Note: the PDK is modified. The flow below ran on IHP SG13G2 with a modified .lib file, in which the cells' delays, pin capacitances and power were randomly rescaled. The results are therefore not those of the original IHP SG13G2. The other PDK files (.lef, .gds, wire RC) are unchanged.

$ cat config.mk
export PLATFORM = ihp-sg13g2
export DESIGN_NAME = prio_enc_pipe
export DESIGN_NICKNAME = d
export VERILOG_FILES = /design/src/rtl/prio_enc_pkg.sv /design/src/rtl/prio_enc_pipe_scan.sv /design/src/rtl/prio_enc_pipe.sv
export SDC_FILE = /design/constraint.sdc
export NUM_CORES = 1
export LEC_CHECK = 0
export BUFFER_PORTS_ARGS = -buffer_cell sg13g2_buf_2
export CAP_MARGIN = 20
export CORE_AREA = 20 20 83 86
export CTS_BUF_LIST = sg13g2_buf_8
export CTS_CLUSTER_SIZE = 4
export DETAILED_ROUTE_END_ITERATION = 8
export DIE_AREA = 0 0 103 106
export LIB_FILES = /design/modified/sg13g2_stdcell_typ_1p20V_25C.lib
export PLACE_DENSITY = 0.6
export SLEW_MARGIN = 25
export SYNTH_ARGS = -nofsm -noshare
export SYNTH_HDL_FRONTEND = slang
export SYNTH_SLANG_ARGS = --single-unit
$ cat constraint.sdc
create_clock -name clk -period 1.2 [get_ports clk]
set_input_delay 0.06 -clock clk [delete_from_list [all_inputs] [get_ports clk]]
set_output_delay 0.06 -clock clk [all_outputs]
set_load 0.01 [all_outputs]
$ cat src/rtl/prio_enc_pkg.sv
// Shared constants and helpers for the pipelined priority encoder.
// Priority modes and a clog2 variant that never yields a zero-width code.
package prio_enc_pkg;

    localparam int PE_FIXED = 0;
    localparam int PE_RR    = 1;

    // A 2-line encoder still needs one code bit.
    function automatic int clog2_min1(input int n);
        return (n > 2) ? $clog2(n) : 1;
    endfunction

endpackage

$ cat src/rtl/prio_enc_pipe_scan.sv
// Combinational request scan for prio_enc_pipe.
// Fixed mode returns the highest set index; round-robin returns the first set index at or above start.
module prio_scan
    import prio_enc_pkg::*;
#(
    parameter int N = 8,
    parameter int W = clog2_min1(N)
) (
    input  logic [N-1:0] req,
    input  logic [W-1:0] start,
    input  logic         mode,
    output logic         found,
    output logic [W-1:0] idx
);

    logic [2*N-1:0] dbl_s;
    logic [N-1:0]   rot_s;
    logic [W-1:0]   fix_idx_s;
    logic [W-1:0]   rot_idx_s;
    logic [W:0]     sum_s;
    logic [W:0]     unrot_s;

    // Rotating right by start moves the pointer slot to bit 0, so a lowest-set search wraps naturally.
    always_comb begin
        dbl_s     = {req, req} >> start;
        rot_s     = dbl_s[N-1:0];
        fix_idx_s = {W{1'b0}};
        rot_idx_s = {W{1'b0}};
        for (int i = 0; i < N; i++) begin
            fix_idx_s = req[i] ? W'(i) : fix_idx_s;
        end
        for (int i = N - 1; i >= 0; i--) begin
            rot_idx_s = rot_s[i] ? W'(i) : rot_idx_s;
        end
        sum_s = {1'b0, rot_idx_s} + {1'b0, start};
        if (sum_s >= (W+1)'(N)) begin
            unrot_s = sum_s - (W+1)'(N);
        end else begin
            unrot_s = sum_s;
        end
        found = |req;
        idx   = mode ? unrot_s[W-1:0] : fix_idx_s;
    end

endmodule

$ cat src/rtl/prio_enc_pipe.sv
// Registered N-line priority encoder with valid/ready handshake.
// Single output stage; round-robin pointer advances past each granted index.
module prio_enc_pipe
    import prio_enc_pkg::*;
#(
    parameter int N    = 8,
    parameter int MODE = PE_FIXED,
    parameter int W    = clog2_min1(N)
) (
    input  logic         clk,
    input  logic         rst_n,
    input  logic [N-1:0] req,
    input  logic         in_valid,
    output logic         in_ready,
    output logic         out_valid,
    input  logic         out_ready,
    output logic [W-1:0] code,
    output logic [N-1:0] grant,
    output logic         none
);

    localparam logic MODE_RR = (MODE == PE_RR) ? 1'b1 : 1'b0;

    logic         found_s;
    logic [W-1:0] idx_s;
    logic         accept_s;
    logic [N-1:0] grant_s;
    logic [W-1:0] ptr_next_s;

    logic         out_valid_r;
    logic [W-1:0] code_r;
    logic [N-1:0] grant_r;
    logic         none_r;
    logic [W-1:0] ptr_r;

    assign in_ready = !out_valid_r || out_ready;
    assign accept_s = in_valid && in_ready;

    prio_scan #(
        .N (N),
        .W (W)
    ) u_scan (
        .req   (req),
        .start (ptr_r),
        .mode  (MODE_RR),
        .found (found_s),
        .idx   (idx_s)
    );

    // One-hot grant for the winner and the wrapped successor index for the pointer.
    always_comb begin
        grant_s    = found_s ? ({{(N-1){1'b0}}, 1'b1} << idx_s) : {N{1'b0}};
        ptr_next_s = (idx_s == W'(N - 1)) ? {W{1'b0}} : idx_s + W'(1);
    end

    // Output stage and round-robin pointer; an all-zero request leaves the pointer alone.
    always_ff @(posedge clk or negedge rst_n) begin
        if (!rst_n) begin
            out_valid_r <= 1'b0;
            code_r      <= {W{1'b0}};
            grant_r     <= {N{1'b0}};
            none_r      <= 1'b1;
            ptr_r       <= {W{1'b0}};
        end else if (accept_s) begin
            out_valid_r <= 1'b1;
            code_r      <= found_s ? idx_s : {W{1'b0}};
            grant_r     <= grant_s;
            none_r      <= !found_s;
            if (found_s && MODE_RR) begin
                ptr_r <= ptr_next_s;
            end
        end else if (out_ready) begin
            out_valid_r <= 1'b0;
        end
    end

    assign out_valid = out_valid_r;
    assign code      = code_r;
    assign grant     = grant_r;
    assign none      = none_r;

endmodule

$ cat ihp-sg13g2_excerpts/config.mk
# Excerpt of ihp-sg13g2/config.mk
# The design's config.mk overrides what is set with ?=.
export DONT_USE_CELLS += \
sg13g2_lgcp_1 \
sg13g2_sighold \
sg13g2_slgcp_1 \
sg13g2_dfrbp_2
export IO_PLACER_V ?= Metal2
export IO_PLACER_H ?= Metal3
export MIN_ROUTING_LAYER    ?= Metal2
export MAX_ROUTING_LAYER    ?= Metal5
$ cat ihp-sg13g2_excerpts/tech.lef
# Excerpt of ihp-sg13g2/lef/sg13g2_tech.lef
LAYER Metal1
  TYPE ROUTING ;
  DIRECTION HORIZONTAL ;
  PITCH 0.42 ;
  WIDTH 0.16 ;
END Metal1
LAYER Metal2
  TYPE ROUTING ;
  DIRECTION VERTICAL ;
  PITCH 0.48 ;
  WIDTH 0.20 ;
END Metal2
LAYER Metal3
  TYPE ROUTING ;
  DIRECTION HORIZONTAL ;
  PITCH 0.42 ;
  WIDTH 0.20 ;
END Metal3
LAYER Metal4
  TYPE ROUTING ;
  DIRECTION VERTICAL ;
  PITCH 0.48 ;
  WIDTH 0.20 ;
END Metal4
LAYER Metal5
  TYPE ROUTING ;
  DIRECTION HORIZONTAL ;
  PITCH 0.42 ;
  WIDTH 0.20 ;
END Metal5
# Excerpt of ihp-sg13g2/lef/sg13g2_stdcell.lef
SITE CoreSite
  CLASS CORE ;
  SIZE 0.48 BY 3.78 ;
END CoreSite
$ cat ihp-sg13g2_excerpts/setRC.tcl
# Excerpt of ihp-sg13g2/setRC.tcl
# kohm/um and pF/um, for estimates until the routed wires are extracted.
set_layer_rc -layer Metal2 -resistance 2.53519E-03 -capacitance 1.69121E-04
set_layer_rc -layer Metal3 -resistance 1.54329E-03 -capacitance 1.82832E-04
set_layer_rc -layer Metal4 -resistance 6.31424E-04 -capacitance 1.66454E-04
set_layer_rc -layer Metal5 -resistance 6.84051E-04 -capacitance 8.57431E-05
set_wire_rc -signal -resistance 2.07259E-03 -capacitance 1.73072E-04
set_wire_rc -clock -resistance 2.48603E-03 -capacitance 1.44812E-04
$ cat ihp-sg13g2_excerpts/modified/cells.lib
/* Modified .lib (not the original IHP SG13G2 values) */
/* An excerpt, not the whole library; the values are the modified ones that the flow read. Cells:
   for some kinds of gate, the type with the most total area after synthesis (run 1). Some cells of
   the worst setup path after layout (run 1) are included. Some of that path's arcs have their delay
   table, with only the index points near the path's slews and loads. Of an arc's conditions, only
   those that set its delay on the path are kept. The other tables are samples, cut to their first
   index points. Everything else is left out. */
/* /design/modified/sg13g2_stdcell_typ_1p20V_25C.lib (modified) */
library (sg13g2_stdcell_typ_1p20V_25C) {
  delay_model : table_lookup;
  capacitive_load_unit (1,pf);
  leakage_power_unit : "1pW";
  time_unit : "1ns";
  voltage_unit : "1V";
  input_threshold_pct_fall : 50;
  input_threshold_pct_rise : 50;
  nom_voltage : 1.2;
  output_threshold_pct_fall : 50;
  output_threshold_pct_rise : 50;
  slew_lower_threshold_pct_fall : 20;
  slew_lower_threshold_pct_rise : 20;
  slew_upper_threshold_pct_fall : 80;
  slew_upper_threshold_pct_rise : 80;
  power_lut_template (POWER_7x7ds1) {
    variable_1 : input_transition_time;
    variable_2 : total_output_net_capacitance;
  }
  lu_table_template (TIMING_DELAY_7x7ds1) {
    variable_1 : input_net_transition;
    variable_2 : total_output_net_capacitance;
  }
  power_lut_template (passive_POWER_7x1ds1) {
    variable_1 : input_transition_time;
  }
  cell (sg13g2_a21o_1) {
    area : 12.7008;
    cell_leakage_power : 77.565;
    pin (X) {
      direction : "output";
      function : "((A1*A2)+B1)";
      timing () {
        related_pin : "B1";
        timing_sense : positive_unate;
        timing_type : combinational;
        when : "(A1 * !A2)";
        cell_fall (TIMING_DELAY_7x7ds1) {
          index_1 ("0.0186, 0.0966");
          index_2 ("0.001, 0.0234");
          values ( \
            "0.116281, 0.199631", \
            "0.15809, 0.24192" \
          );
        }
      }
      internal_power () {
        related_pin : "B1";
        rise_power (POWER_7x7ds1) {
          index_1 ("0.0186, 0.0966, 0.174");
          index_2 ("0.001, 0.0234");
          values ( \
            "0.00706238, 0.00753261", \
            "0.00666006, 0.00705915", \
            "0.00666807, 0.00693384" \
          );
        }
      }
    }
    pin (A1) {
      direction : "input";
      capacitance : 0.00241865;
    }
    pin (A2) {
      direction : "input";
      capacitance : 0.00249853;
    }
    pin (B1) {
      direction : "input";
      capacitance : 0.00234215;
    }
  }
  cell (sg13g2_a21oi_1) {
    area : 9.072;
    pin (Y) {
      direction : "output";
      function : "!((A1*A2)+B1)";
      timing () {
        related_pin : "B1";
        timing_sense : negative_unate;
        timing_type : combinational;
        when : "(A1 * !A2)";
        cell_fall (TIMING_DELAY_7x7ds1) {
          index_1 ("0.0966, 0.174, 0.3294");
          index_2 ("0.001, 0.0234, 0.039");
          values ( \
            "0.0568226, 0.155475, 0.204184", \
            "0.0717787, 0.199975, 0.25708", \
            "0.091027, 0.266715, 0.339858" \
          );
        }
      }
    }
    pin (A1) {
      direction : "input";
      capacitance : 0.00268239;
    }
    pin (A2) {
      direction : "input";
      capacitance : 0.00271405;
    }
    pin (B1) {
      direction : "input";
      capacitance : 0.00256168;
    }
  }
  cell (sg13g2_and2_1) {
    area : 9.072;
    cell_leakage_power : 70.1811;
    pin (X) {
      direction : "output";
      function : "(A*B)";
      timing () {
        related_pin : "A";
        timing_sense : positive_unate;
        timing_type : combinational;
        cell_rise (TIMING_DELAY_7x7ds1) {
          index_1 ("0.0186, 0.0966, 0.174");
          index_2 ("0.001, 0.0234, 0.039");
          values ( \
            "0.0696124, 0.141836, 0.187724", \
            "0.103412, 0.176657, 0.222466", \
            "0.125592, 0.199705, 0.24575" \
          );
        }
      }
    }
    pin (A) {
      direction : "input";
      capacitance : 0.00305107;
    }
    pin (B) {
      direction : "input";
      capacitance : 0.00304334;
    }
  }
  cell (sg13g2_buf_1) {
    area : 7.2576;
    pin (X) {
      direction : "output";
      function : "A";
      timing () {
        related_pin : "A";
        timing_sense : positive_unate;
        timing_type : combinational;
        cell_rise (TIMING_DELAY_7x7ds1) {
          index_1 ("0.0186, 0.0966");
          index_2 ("0.039, 0.0648, 0.108");
          values ( \
            "0.18908, 0.274675, 0.417653", \
            "0.229521, 0.314981, 0.458179" \
          );
        }
      }
    }
    pin (A) {
      direction : "input";
      capacitance : 0.00205968;
    }
  }
  cell (sg13g2_buf_8) {
    area : 23.5872;
    cell_leakage_power : 353.272;
    pin (X) {
      direction : "output";
      function : "A";
    }
    pin (A) {
      direction : "input";
      capacitance : 0.00779486;
    }
  }
  cell (sg13g2_dfrbpq_1) {
    area : 48.9888;
    cell_leakage_power : 433.939;
    pin (Q) {
      direction : "output";
      function : "IQ";
      timing () {
        related_pin : "CLK";
        timing_sense : non_unate;
        timing_type : rising_edge;
        cell_rise (TIMING_DELAY_7x7ds1) {
          index_1 ("0.0186, 0.0966");
          index_2 ("0.001, 0.0234, 0.039");
          values ( \
            "0.173506, 0.245927, 0.294008", \
            "0.21521, 0.288269, 0.336479" \
          );
        }
      }
    }
    pin (CLK) {
      direction : "input";
      capacitance : 0.00299125;
      internal_power () {
        rise_power (passive_POWER_7x1ds1) {
          index_1 ("0.0186, 0.0966");
          values ( \
            "0.0131457, 0.012686" \
          );
        }
      }
    }
    pin (D) {
      direction : "input";
      capacitance : 0.00153319;
    }
    pin (RESET_B) {
      direction : "input";
      capacitance : 0.00549359;
    }
    ff (IQ,IQN) {
      clear : "RESET_B'";
      clocked_on : "CLK";
      next_state : "D";
    }
  }
  cell (sg13g2_inv_1) {
    area : 5.4432;
    cell_leakage_power : 37.1719;
    pin (Y) {
      direction : "output";
      function : "!(A)";
      timing () {
        related_pin : "A";
        timing_sense : negative_unate;
        timing_type : combinational;
        cell_rise (TIMING_DELAY_7x7ds1) {
          index_1 ("0.0186, 0.0966");
          index_2 ("0.001, 0.0234, 0.039");
          values ( \
            "0.0361939, 0.149419, 0.225521", \
            "0.0701068, 0.224187, 0.303322" \
          );
        }
      }
    }
    pin (A) {
      direction : "input";
      capacitance : 0.0028101;
    }
  }
  cell (sg13g2_mux2_1) {
    area : 18.144;
    cell_leakage_power : 197.071;
    pin (X) {
      direction : "output";
      function : "(!S*A0)+(S*A1)";
      timing () {
        related_pin : "A0";
        timing_sense : positive_unate;
        timing_type : combinational;
        cell_rise (TIMING_DELAY_7x7ds1) {
          index_1 ("0.0186, 0.0966, 0.174");
          index_2 ("0.001, 0.0234");
          values ( \
            "0.0839835, 0.159055", \
            "0.121735, 0.19716", \
            "0.147425, 0.2238" \
          );
        }
      }
    }
    pin (A0) {
      direction : "input";
      capacitance : 0.00294738;
    }
    pin (A1) {
      direction : "input";
      capacitance : 0.00305769;
    }
    pin (S) {
      direction : "input";
      capacitance : 0.00535333;
    }
  }
  cell (sg13g2_nand2_2) {
    area : 10.8864;
    pin (Y) {
      direction : "output";
      function : "!(A*B)";
      timing () {
        related_pin : "B";
        timing_sense : negative_unate;
        timing_type : combinational;
        cell_rise (TIMING_DELAY_7x7ds1) {
          index_1 ("0.0186, 0.0966");
          index_2 ("0.001, 0.0468, 0.078");
          values ( \
            "0.0374113, 0.137294, 0.203352", \
            "0.0741345, 0.202926, 0.271001" \
          );
        }
      }
    }
    pin (A) {
      direction : "input";
      capacitance : 0.00570345;
    }
    pin (B) {
      direction : "input";
      capacitance : 0.00582739;
    }
  }
  cell (sg13g2_nand2b_1) {
    area : 9.072;
    cell_leakage_power : 117.042;
    pin (Y) {
      direction : "output";
      function : "!(!A_N*B)";
    }
    pin (A_N) {
      direction : "input";
      capacitance : 0.00228702;
    }
    pin (B) {
      direction : "input";
      capacitance : 0.00308588;
    }
  }
  cell (sg13g2_nand2b_2) {
    area : 14.5152;
    pin (Y) {
      direction : "output";
      function : "!(!A_N*B)";
      timing () {
        related_pin : "B";
        timing_sense : negative_unate;
        timing_type : combinational;
        cell_fall (TIMING_DELAY_7x7ds1) {
          index_1 ("0.0186, 0.0966");
          index_2 ("0.001, 0.0468");
          values ( \
            "0.0417947, 0.196226", \
            "0.0737936, 0.258972" \
          );
        }
      }
    }
    pin (A_N) {
      direction : "input";
      capacitance : 0.00224367;
    }
    pin (B) {
      direction : "input";
      capacitance : 0.00572797;
    }
  }
  cell (sg13g2_nor4_2) {
    area : 21.7728;
    cell_leakage_power : 123.712;
    pin (Y) {
      direction : "output";
      function : "!(A+B+C+D)";
      timing () {
        related_pin : "A";
        timing_sense : negative_unate;
        timing_type : combinational;
        cell_rise (TIMING_DELAY_7x7ds1) {
          index_1 ("0.0186, 0.0966, 0.174");
          index_2 ("0.001, 0.0468, 0.078");
          values ( \
            "0.135669, 0.471059, 0.696003", \
            "0.166725, 0.502786, 0.728538", \
            "0.187043, 0.526618, 0.752625" \
          );
        }
      }
    }
    pin (A) {
      direction : "input";
      capacitance : 0.00466469;
    }
    pin (B) {
      direction : "input";
      capacitance : 0.0046309;
    }
    pin (C) {
      direction : "input";
      capacitance : 0.00459437;
    }
    pin (D) {
      direction : "input";
      capacitance : 0.00448252;
    }
  }
  cell (sg13g2_o21ai_1) {
    area : 9.072;
    cell_leakage_power : 100.046;
    pin (Y) {
      direction : "output";
      function : "!((A1+A2)*B1)";
      timing () {
        related_pin : "A1";
        timing_sense : negative_unate;
        timing_type : combinational;
        cell_rise (TIMING_DELAY_7x7ds1) {
          index_1 ("0.0186, 0.0966");
          index_2 ("0.001, 0.0234");
          values ( \
            "0.0701836, 0.234808", \
            "0.100116, 0.268834" \
          );
        }
      }
      internal_power () {
        related_pin : "B1";
        rise_power (POWER_7x7ds1) {
          index_1 ("0.0186, 0.0966, 0.174");
          index_2 ("0.001, 0.0234");
          values ( \
            "0.00172614, 0.00224959", \
            "0.00156982, 0.00200902", \
            "0.00172095, 0.00186158" \
          );
        }
      }
    }
    pin (A1) {
      direction : "input";
      capacitance : 0.00330412;
    }
    pin (A2) {
      direction : "input";
      capacitance : 0.00327379;
    }
    pin (B1) {
      direction : "input";
      capacitance : 0.00314544;
    }
  }
  cell (sg13g2_or2_1) {
    area : 9.072;
    cell_leakage_power : 78.1286;
    pin (X) {
      direction : "output";
      function : "(A+B)";
      timing () {
        related_pin : "A";
        timing_sense : positive_unate;
        timing_type : combinational;
        cell_rise (TIMING_DELAY_7x7ds1) {
          index_1 ("0.0186, 0.0966");
          index_2 ("0.001, 0.0234, 0.039");
          values ( \
            "0.059185, 0.128458, 0.174063", \
            "0.0982069, 0.168029, 0.21369" \
          );
        }
      }
    }
    pin (A) {
      direction : "input";
      capacitance : 0.00237;
    }
    pin (B) {
      direction : "input";
      capacitance : 0.00220524;
    }
  }
}
(results with the modified .lib)
# Cells and area after synthesis (run 1), for the excerpt's cell types
[synth_cells_by_type]
columns = ["cell_type", "n", "total_area_um2"]
rows = [
  ["dfrbpq_1", 13, 636.9],
  ["a21o_1", 5, 63.5],
  ["o21ai_1", 5, 45.4],
  ["nor4_2", 2, 43.5],
  ["inv_1", 7, 38.1],
  ["nand2b_1", 4, 36.3],
  ["a21oi_1", 3, 27.2],
  ["buf_8", 1, 23.6],
  ["mux2_1", 1, 18.1],
  ["nand2b_2", 1, 14.5],
  ["nand2_2", 1, 10.9],
  ["and2_1", 1, 9.1],
  ["or2_1", 1, 9.1],
  ["types not in the excerpt (11)", 18, 185.0],
  ["all cells", 63, 1161.1],
]

# Slew, load and delay along the final worst setup path (run 1)
# With extracted wires. A load is pins plus wire; the timer also models wire resistance, so a delay can differ from the table's value at that load.
[layout_path_start]
path_type = "register to register"
launch_clock_arrival_ns = 0.1537
[layout_arcs]
columns = ["cell_type", "arc", "edges", "input_wire_delay_ns", "input_slew_ns", "load_cap_pF", "cell_delay_ns", "out_arrival_ns"]
rows = [
  ["dfrbpq_1", "CLK->Q", "rise->rise", 0.0000, 0.0354, 0.0108, 0.2141, 0.3678],
  ["nand2b_2", "B->Y", "rise->fall", 0.0001, 0.0589, 0.0136, 0.1053, 0.4731],
  ["nand2_2", "B->Y", "fall->rise", 0.0001, 0.0870, 0.0152, 0.1083, 0.5816],
  ["buf_1", "A->X", "rise->rise", 0.0002, 0.0817, 0.0414, 0.2292, 0.8109],
  ["a21oi_1", "B1->Y", "rise->fall", 0.0004, 0.2064, 0.0045, 0.0975, 0.9088],
  ["a21o_1", "B1->X", "fall->fall", 0.0000, 0.0847, 0.0037, 0.1617, 1.0705],
]
[layout_capture]
arrival_time_ns = 1.0705
t_required_ns = 1.2257
path_slack_ns = 0.1552

(results with the modified .lib)
==> results.ini, run 1 <==
[worst_setup_path]
start_kind=flip-flop
end_kind=flip-flop
arrival_ns=1.07
r2r_setup_slack_ns=0.16
critical_path_class=flip-flop to flip-flop
required_ns=1.23
crit_path_max_fanout=8

[yosys]
synthCells=63
synth.distinct_cells=24
syn_nets=75
seq_area_frac_synth_pct=54.85
yosys_warnings=1
synth_top_area_cell=dfrbpq_1
yosys-top-cells-area=dfrbpq_1 (55%), a21o_1 (5.5%), o21ai_1 (3.9%), nor4_2 (3.8%), inv_1 (3.3%)
synth.top_cell.area_share_pct=54.85
synth_area_sq_mm=0.001161
ys_seq_elements=13
postSynthAreaPerCell_sq_um=18.43

[sta]
slew_viol_final=0
finalSetupViolations=0
hold_viol_final=0
fin_crit_sh_pct=87.07
tightest_slew_ns=0.2193
timing.final.crit_period_ns=1.045
maxSlewHeadroom_pct=91.26
drv_fanout=0
fmax_mhz=957.1
fin_skew_ns=0.002764
final.setup.tns_ns=0
rsz0062_at_grt=no

[power]
swShare_pct=15.16
switchingPower_uw=160.8
power_frac_clock_pct=23.0
comb_power_share_pct=8.5
p_per_area_mw_per_mm2=728.1
seq_power_share_pct=68.5
power.leakage_uw=0.1112
ir_drop_v=0.002535
p_int_uw=899.9
p_total_uw=1061

[global_routing]
grt.overflow.total=0
grt_pass1_vias=564
grtUsageTotal_pct=3.198
grt_max_degree=9
grt_pass1_wl_mm=3.585
antenna_found_initial=0

[cells_and_area]
antenna_cells=0
layout_commonest_cell=buf_2
final_util_pct=38.61
areaGrowthSynthToFinish_pct=25.47
final_cells=94
fin_nets=107
final_cell_mix=buf_2 (26), dfrbpq_1 (13), inv_1 (8), o21ai_1 (5), a21o_1 (5)
layout-drive-gt1-share_pct=39.36

[die]
initial_core_util_pct=30.77
n_tap_cell=0
die_h_um=106
dieArea_sq_mm=0.01092
coreArea_sq_mm=0.003774
die_x_um=103
boundaryPins=26
num_rows=16

[place]
placed_cells=90
dpl.hpwl_mm=1.939
port_buffers=25
gp_congestion=0.4962

[cts]
cts_tree=done
cts_buffers=3
postCtsHoldBufs=0
clock_latency_ns=0.15
cts.sinks=13
postCtsSetupBuffers=0
cts_root_buf=buf_8
clockBufferDepth=2
cts_resized=0
clk_pin_slew_ns=0.04
h-tree-depth=1

[drt]
routed_wl_mm=2.331
dr_wl_metal4_um=10
vias=518
wl_metal2_mm=1.421
topRoutingLayerUsed=Metal4
drc=0
metal3_length_um=900
drt_iter0_markers=25
wire_per_inst_um=24.80
ant_nets=0
vias_per_cell=5.511
first_pass_iters=2

[worst_hold_path]
hold_path_class=input port to flip-flop

[run_status]
run_status=finished, final reports clean

[run]
maxCapViolCount=0

[kinds of logic (layout without fill, tap and decap cells)]
kind of cell / Yosys count / after routing / share of synthesized area, %
AOI/OAI and AO/OA: 15 / 15 / 13.59
buffers and inverters: 9 / 40 / 6.563
DFF: 13 / 13 / 54.85
muxes: 1 / 1 / 1.563
and+or+nand+nor: 25 / 25 / 23.44
[layout make-up]
cell class	instances	area, sq um
clock inverters	1	5.443
flip-flops and latches	13	636.9
multi-input cells	41	448.2
clock buffers	3	70.76
inverters	7	38.10
fillers	258	2317
repair buffers	29	257.6
[metal layers]
layer	vias up	GRT usage, %
Metal4	0	0
Metal3	5	4.510
Metal1	289	-
Metal5	-	0
Metal2	224	8.966
[worst paths after layout]
kind | from | end | cells after the start
setup / recovery | out_valid$_DFFE_PN0P_ | code[1]$_DFFE_PN0P_ | 5
hold reg to reg | grant[1]$_DFFE_PN0P_ | grant[1]$_DFFE_PN0P_ | 2
hold / removal | in_valid | out_valid$_DFFE_PN0P_ | 2
setup reg to reg | out_valid$_DFFE_PN0P_ | code[1]$_DFFE_PN0P_ | 5
min in group asynchronous | rst_n | grant[0]$_DFFE_PN0P_ | 1
max in group asynchronous | rst_n | code[2]$_DFFE_PN0P_ | 2
[power by group through the flow]
stage               clock network, uW  logic, uW  registers [uW]
floorplan                           0       40.3             738
global placement                    0       91.6             733
detailed placement                  0       91.6             734
CTS                               248       92.7             727
global route                      265        102             728
finish                            244       90.2             726
[stage by stage]
stage          setup slack, ns  hold WS (ns)  area [sq um]
2_1_floorplan           0.2840        0.1677          1161
3_3_place_gp            0.1936        0.3070          1381
3_5_place_dp            0.1676        0.3020          1381
4_1_cts                 0.1621        0.1395          1457
5_1_grt                0.08219        0.1577          1457
6_report                0.1552        0.1456          1457
[critical path, cell delays in order, from the launching register on]
cell	delay, ns
dfrbpq_1	0.21
nand2b_2	0.11
nand2_2	0.11
buf_1	0.23
a21oi_1	0.10
a21o_1	0.16
[flip-flops by register name, indices dropped and copies added, names as in the netlist]
signal / cells
code: 3
grant: 8
none: 1
out_valid: 1
[Yosys cell counts, drive strengths merged]
library cell and instances:
nor4 4, a21o 5, mux2 1, a22oi 2, dfrbpq 13, nand4 2, nand2 4, nor2 4
nor2b 1, nor3 2, or2 1, inv 7, buf 2, a21oi 3, o21ai 5, and2 1
nand2b 5, nand3 1
No activity file was read; power rests on OpenSTA's default activity.
==> run 2: changes to the inputs <==
==> constraint.sdc (replaced) <==
create_clock -name clk -period 1 [get_ports clk]
set_input_delay 0.05 -clock clk [delete_from_list [all_inputs] [get_ports clk]]
set_output_delay 0.05 -clock clk [all_outputs]
set_load 0.01 [all_outputs]
(results with the modified .lib)
==> results.ini, run 2 (synthesized netlist as in run 1, its figures left out) <==
[run_status]
run_status=finished, final reports clean

[worst_setup_path]
crit_path_max_fanout=6
start_kind=flip-flop
cpPeakStageDelay_ns=0.24
slowest_stage=nor4_1
critical_path_class=flip-flop to flip-flop
end_kind=flip-flop
arrival_ns=0.98
crit_start=out_valid$_DFFE_PN0P_
rr_startpoint=out_valid$_DFFE_PN0P_
path_cells=nand2b_2 > nand2_2 > nor4_1 > a21o_1
required_ns=1.02

[sta]
tightest_slew_ns=0.2271
fin_crit_sh_pct=95.62
drv_fanout=0
timing.final.crit_period_ns=0.9562
slew_viol_final=0
maxSlewHeadroom_pct=90.94
fin_skew_ns=0.001853
rsz0062_at_grt=yes
hold_viol_final=0
fmax_mhz=1046
finalSetupViolations=0
fin_ws_ns=0.04376

[cts]
cts_root_buf=buf_8
clock_latency_ns=0.15
postCtsHoldBufs=0
h-tree-depth=1
cts_tree=done
clockBufferDepth=2
clk_pin_slew_ns=0.04
cts_buffers=3
cts.sinks=13

[global_routing]
grt.overflow.total=0
grt_pass1_wl_mm=3.650
grtUsageTotal_pct=3.189
antenna_found_initial=0
grt_max_degree=9
grt_pass1_vias=566

[power]
swShare_pct=15.39
power_frac_clock_pct=22.9
p_int_uw=1090
comb_power_share_pct=9.4
switchingPower_uw=198.2
seq_power_share_pct=67.7
p_per_area_mw_per_mm2=836.1
power.leakage_uw=0.1109
ir_drop_v=0.006927
p_total_uw=1288

[drt]
vias=561
first_pass_iters=4
wire_per_inst_um=23.51
drc=0
routed_wl_mm=2.398
drt_iter0_markers=44
ant_nets=0
vias_per_cell=5.500

[cells_and_area]
largest_reg_flops=8
final_cells=102
multi_input_area_sq_um=448.2
layout_commonest_cell=buf_2
final_cell_mix=buf_2 (26), dfrbpq_1 (12), buf_1 (9), inv_1 (8)
fill_cells=240
areaGrowthSynthToFinish_pct=32.66
fin_nets=115
regArea_sq_um=638.7
antenna_cells=0
layout-drive-gt1-share_pct=39.22
fin_area_sq_mm=0.001540

[die]
num_rows=16
initial_core_util_pct=30.77
die_h_um=106
dieArea_sq_mm=0.01092
die_x_um=103
coreArea_sq_mm=0.003774
n_tap_cell=0
boundaryPins=26

[place]
pre_cts_slack_ns=0.04205
gp_congestion=0.5007
post_dp_cell_area_sq_mm=0.001397
placed_cells=92
dpl.hpwl_mm=1.927
port_buffers=25

[run]
maxCapViolCount=0

[worst_hold_path]
hold_path_class=input port to async pin

==> run 2: layout make-up <==
type                    count  area share [%]
clock buffers               3           4.594
multi-input cells          41           29.09
clock inverters             1          0.3534
repair buffers             37           22.03
flip-flops and latches     13           41.46
inverters                   7           2.473
==> run 2: timing repair <==
item,in CTS,in global routing
setup buffers,0,6
endpoints found under the setup margin,0,8
resized for setup,0,5
==> run 2: path summary, 6_finish.rpt <==
| path | to | slack, ns | cells after the start |
|---|---|---|---|
| max in group asynchronous | grant[1]$_DFFE_PN0P_ | 0.58 | 2 |
| setup reg to reg | grant[0]$_DFFE_PN0P_ | 0.04 | 4 |
| setup / recovery | grant[0]$_DFFE_PN0P_ | 0.04 | 4 |
| hold reg to reg | grant[4]$_DFFE_PN0P_ | 0.34 | 2 |
| hold / removal | grant[0]$_DFFE_PN0P_ | 0.15 | 1 |
| min in group clk | grant[3]$_DFFE_PN0P_ | 0.16 | 3 |
==> run 2: worst max-delay path, delay by kind of cell (launching register included) <==
family	cells	cell delay (ns)
flops	1	0.21
compound gates	1	0.15
simple gates	3	0.47
==> run 2: through the flow <==
step	util, %	hold slack [ns]	TNS, ns
3_3_place_gp	37.02	0.2979	0
3_5_place_dp	37.02	0.3144	0
4_1_cts	39.04	0.1512	0
5_1_grt	40.82	0.1689	-0.04521
6_report	40.82	0.1550	0
2_1_floorplan	-	0.1577	0
==> run 2: power groups by stage <==
| stage | combinational [uW] | clock [uW] | sequential [uW] |
|---|---|---|---|
| floorplan | 48.4 | 0 | 886 |
| global placement | 111 | 0 | 879 |
| detailed placement | 112 | 0 | 880 |
| CTS | 113 | 301 | 871 |
| global route | 136 | 320 | 875 |
| finish | 121 | 295 | 872 |
==> run 2: metal layers <==
metal	GRT usage [%]	vias to the layer above	wire length, um
Metal1	-	307	-
Metal2	8.736	240	1415
Metal3	4.641	14	940
Metal4	0	0	42
Metal5	0	-	0
==> run 3: changes to the inputs <==
--- a/config.mk
+++ b/config.mk
@@ -7,14 +7,15 @@
 export LEC_CHECK = 0
 export BUFFER_PORTS_ARGS = -buffer_cell sg13g2_buf_2
 export CAP_MARGIN = 20
-export CORE_AREA = 20 20 83 86
+export CORE_MARGIN = 20
+export CORE_UTILIZATION = 50
 export CTS_BUF_LIST = sg13g2_buf_8
 export CTS_CLUSTER_SIZE = 4
 export DETAILED_ROUTE_END_ITERATION = 8
-export DIE_AREA = 0 0 103 106
 export LIB_FILES = /design/modified/sg13g2_stdcell_typ_1p20V_25C.lib
-export PLACE_DENSITY = 0.6
+export PLACE_DENSITY = 0.8
 export SLEW_MARGIN = 25
 export SYNTH_ARGS = -nofsm -noshare
 export SYNTH_HDL_FRONTEND = slang
+export SYNTH_HIERARCHICAL = 1
 export SYNTH_SLANG_ARGS = --single-unit
(results with the modified .lib)
==> results.ini, run 3 <==
[place]
port_buffers=25
gp_congestion=0.4957
dpl.hpwl_mm=3.610

[sta]
slew_viol_final=0
final.setup.tns_ns=-0.7715
whs_ns=0.1349
timing.final.crit_period_ns=1.123
rsz0062_at_grt=yes
tightest_slew_ns=0.2735
fmax_mhz=890.6
fin_ws_ns=-0.1229
fin_crit_sh_pct=112.3
fin_skew_ns=0.004023
maxSlewHeadroom_pct=89.09
drv_fanout=0
finalSetupViolations=9
hold_viol_final=0

[cts]
h-tree-depth=1
cts.sinks=13
postCtsHoldBufs=0
clockBufferDepth=2
cts_tree=done
cts_root_buf=buf_8
cts_buffers=3
clock_latency_ns=0.15
clk_pin_slew_ns=0.04

[cells_and_area]
fin_nets=212
areaGrowthSynthToFinish_pct=15.16
layout_commonest_cell=buf_2
largest_reg_flops=8
final_cell_mix=buf_2 (25), mux2_1 (19), nor2_1 (16), buf_1 (15), dfrbpq_1 (13)
layout-drive-gt1-share_pct=32.16
antenna_cells=0

[worst_hold_path]
hold_path_class=input port to flip-flop
min_to=out_valid$_DFFE_PN0P_
hp-start=in_valid
holdPathStages=2

[global_routing]
grtUsageTotal_pct=5.731
grt_pass1_vias=1232
antenna_found_initial=0
grt_max_degree=20
grt.overflow.total=0
grt_pass1_wl_mm=7.876

[drt]
drc=0
vias_per_cell=6.271
routed_wl_mm=4.968
vias=1248
first_pass_iters=4
drt_iter0_markers=108
ant_nets=0
wire_per_inst_um=24.96

[yosys]
yosys_warnings=4
ys.flop_type=dfrbpq_1
postSynthAreaPerCell_sq_um=16.57
yosysMostFrequentCell=nor2_1
synth_top_area_cell=dfrbpq_1
yosys-top-cells-area=dfrbpq_1 (25%), mux2_1 (14%), buf_16 (11%), mux4_1 (6.1%), nor2_1 (5.8%)
synth.top_cells.by_count=nor2_1 (20), mux2_1 (19), a21oi_1 (14), dfrbpq_1 (13), inv_1 (8)
synth_area_sq_mm=0.002502
seq_area_frac_synth_pct=25.45
synthCells=151
synth.distinct_cells=29
synth.top_cell.area_share_pct=25.45
ys_seq_elements=13

[die]
dieArea_sq_mm=0.01226
die_h_um=110.7
coreArea_sq_mm=0.004801
boundaryPins=26
num_rows=18
die_x_um=110.7
n_tap_cell=0
initial_core_util_pct=52.12

[worst_setup_path]
required_ns=1.03
r2r_setup_slack_ns=0.06
crit_path_max_fanout=5
r2r_cells=4
arrival_ns=1.15
critical_path_class=input port to flip-flop
end_kind=flip-flop
start_kind=input port
r2r-end=grant[6]$_DFFE_PN0P_
rr_startpoint=out_valid$_DFFE_PN0P_

[power]
power.leakage_uw=0.1021
p_per_area_mw_per_mm2=612.0
ir_drop_v=0.004523

[run_status]
run_status=complete, but fails checks
violations=setup timing

[run]
maxCapViolCount=0

-- run 3: kinds of logic after synthesis --
family	after synthesis	synth area share [%]
compound gates	27	11.02
buf+inv	19	16.10
flops	13	25.45
xor+xnor	4	2.321
mux	29	24.66
other cells	1	0.2901
simple gates	58	20.16
-- run 3: layer usage --
metal / routed length, um / up-vias / GRT usage (%) / share of wire (%)
Metal1: - / 631 / - / -
Metal2: 2886 / 578 / 16.80 / 58
Metal3: 1808 / 39 / 7.419 / 36
Metal4: 272 / 0 / 0 / 5.5
Metal5: 0 / - / 0 / 0
-- run 3: area by class of cell --
cell class / count / area, sq um
clock buffer: 3 / 70.76
clock inverter: 1 / 5.443
fill: 262 / 1920
inverter: 9 / 65.32
multi-input combinational: 118 / 1548
sequential: 13 / 636.9
tie: 9 / 65.32
timing repair buffer: 46 / 489.9
-- run 3: worst max-delay path by stage --
stage | cells after the start | start | endpoint | slack, ns
3_3_place_gp | 10 | req[2] | grant[0]$_DFFE_PN0P_ | -0.28
4_1_cts | 10 | req[2] | grant[0]$_DFFE_PN0P_ | -0.08
5_1_grt | 11 | req[2] | code[0]$_DFFE_PN0P_ | -0.20
6_report | 11 | req[2] | code[0]$_DFFE_PN0P_ | -0.12
2_1_floorplan | 6 | req[4] | grant[2]$_DFFE_PN0P_ | -0.12
3_5_place_dp | 10 | req[2] | grant[0]$_DFFE_PN0P_ | -0.34
-- run 3: worst max-delay path: stages --
cell,delay (ns)
buf_16,0.07
inv_8,0.04
a21oi_2,0.06
o21ai_1,0.14
a21oi_2,0.12
nor2b_2,0.13
a21oi_2,0.10
nand2_2,0.16
buf_1,0.13
inv_2,0.05
mux2_1,0.10
-- run 3: through the flow --
step	cells	util, %	worst slack, ns	area, sq um	power (uW)
after floorplan	159	-	-0.1206	2598	1326
after global placement	194	54.65	-0.2819	2624	1407
after detailed placement	194	54.65	-0.3362	2624	1423
after CTS	198	58.58	-0.08089	2812	1739
after global routing	199	60.02	-0.1984	2881	1849
final	199	60.02	-0.1229	2881	1763
-- run 3: power by group --
group | total (uW) | internal [uW] | switching, uW
registers | 968 | 942 | 26.3
logic | 497 | 253 | 244
clock network | 298 | 172 | 126
total | 1760 | 1370 | 396
-- run 3: repair_timing --
action                                  in CTS  in global routing
resized for setup                           14                 10
setup buffers                                0                  1
pin swaps                                    5                  8
endpoints found under the setup margin       9                 11
cloned                                       0                  0
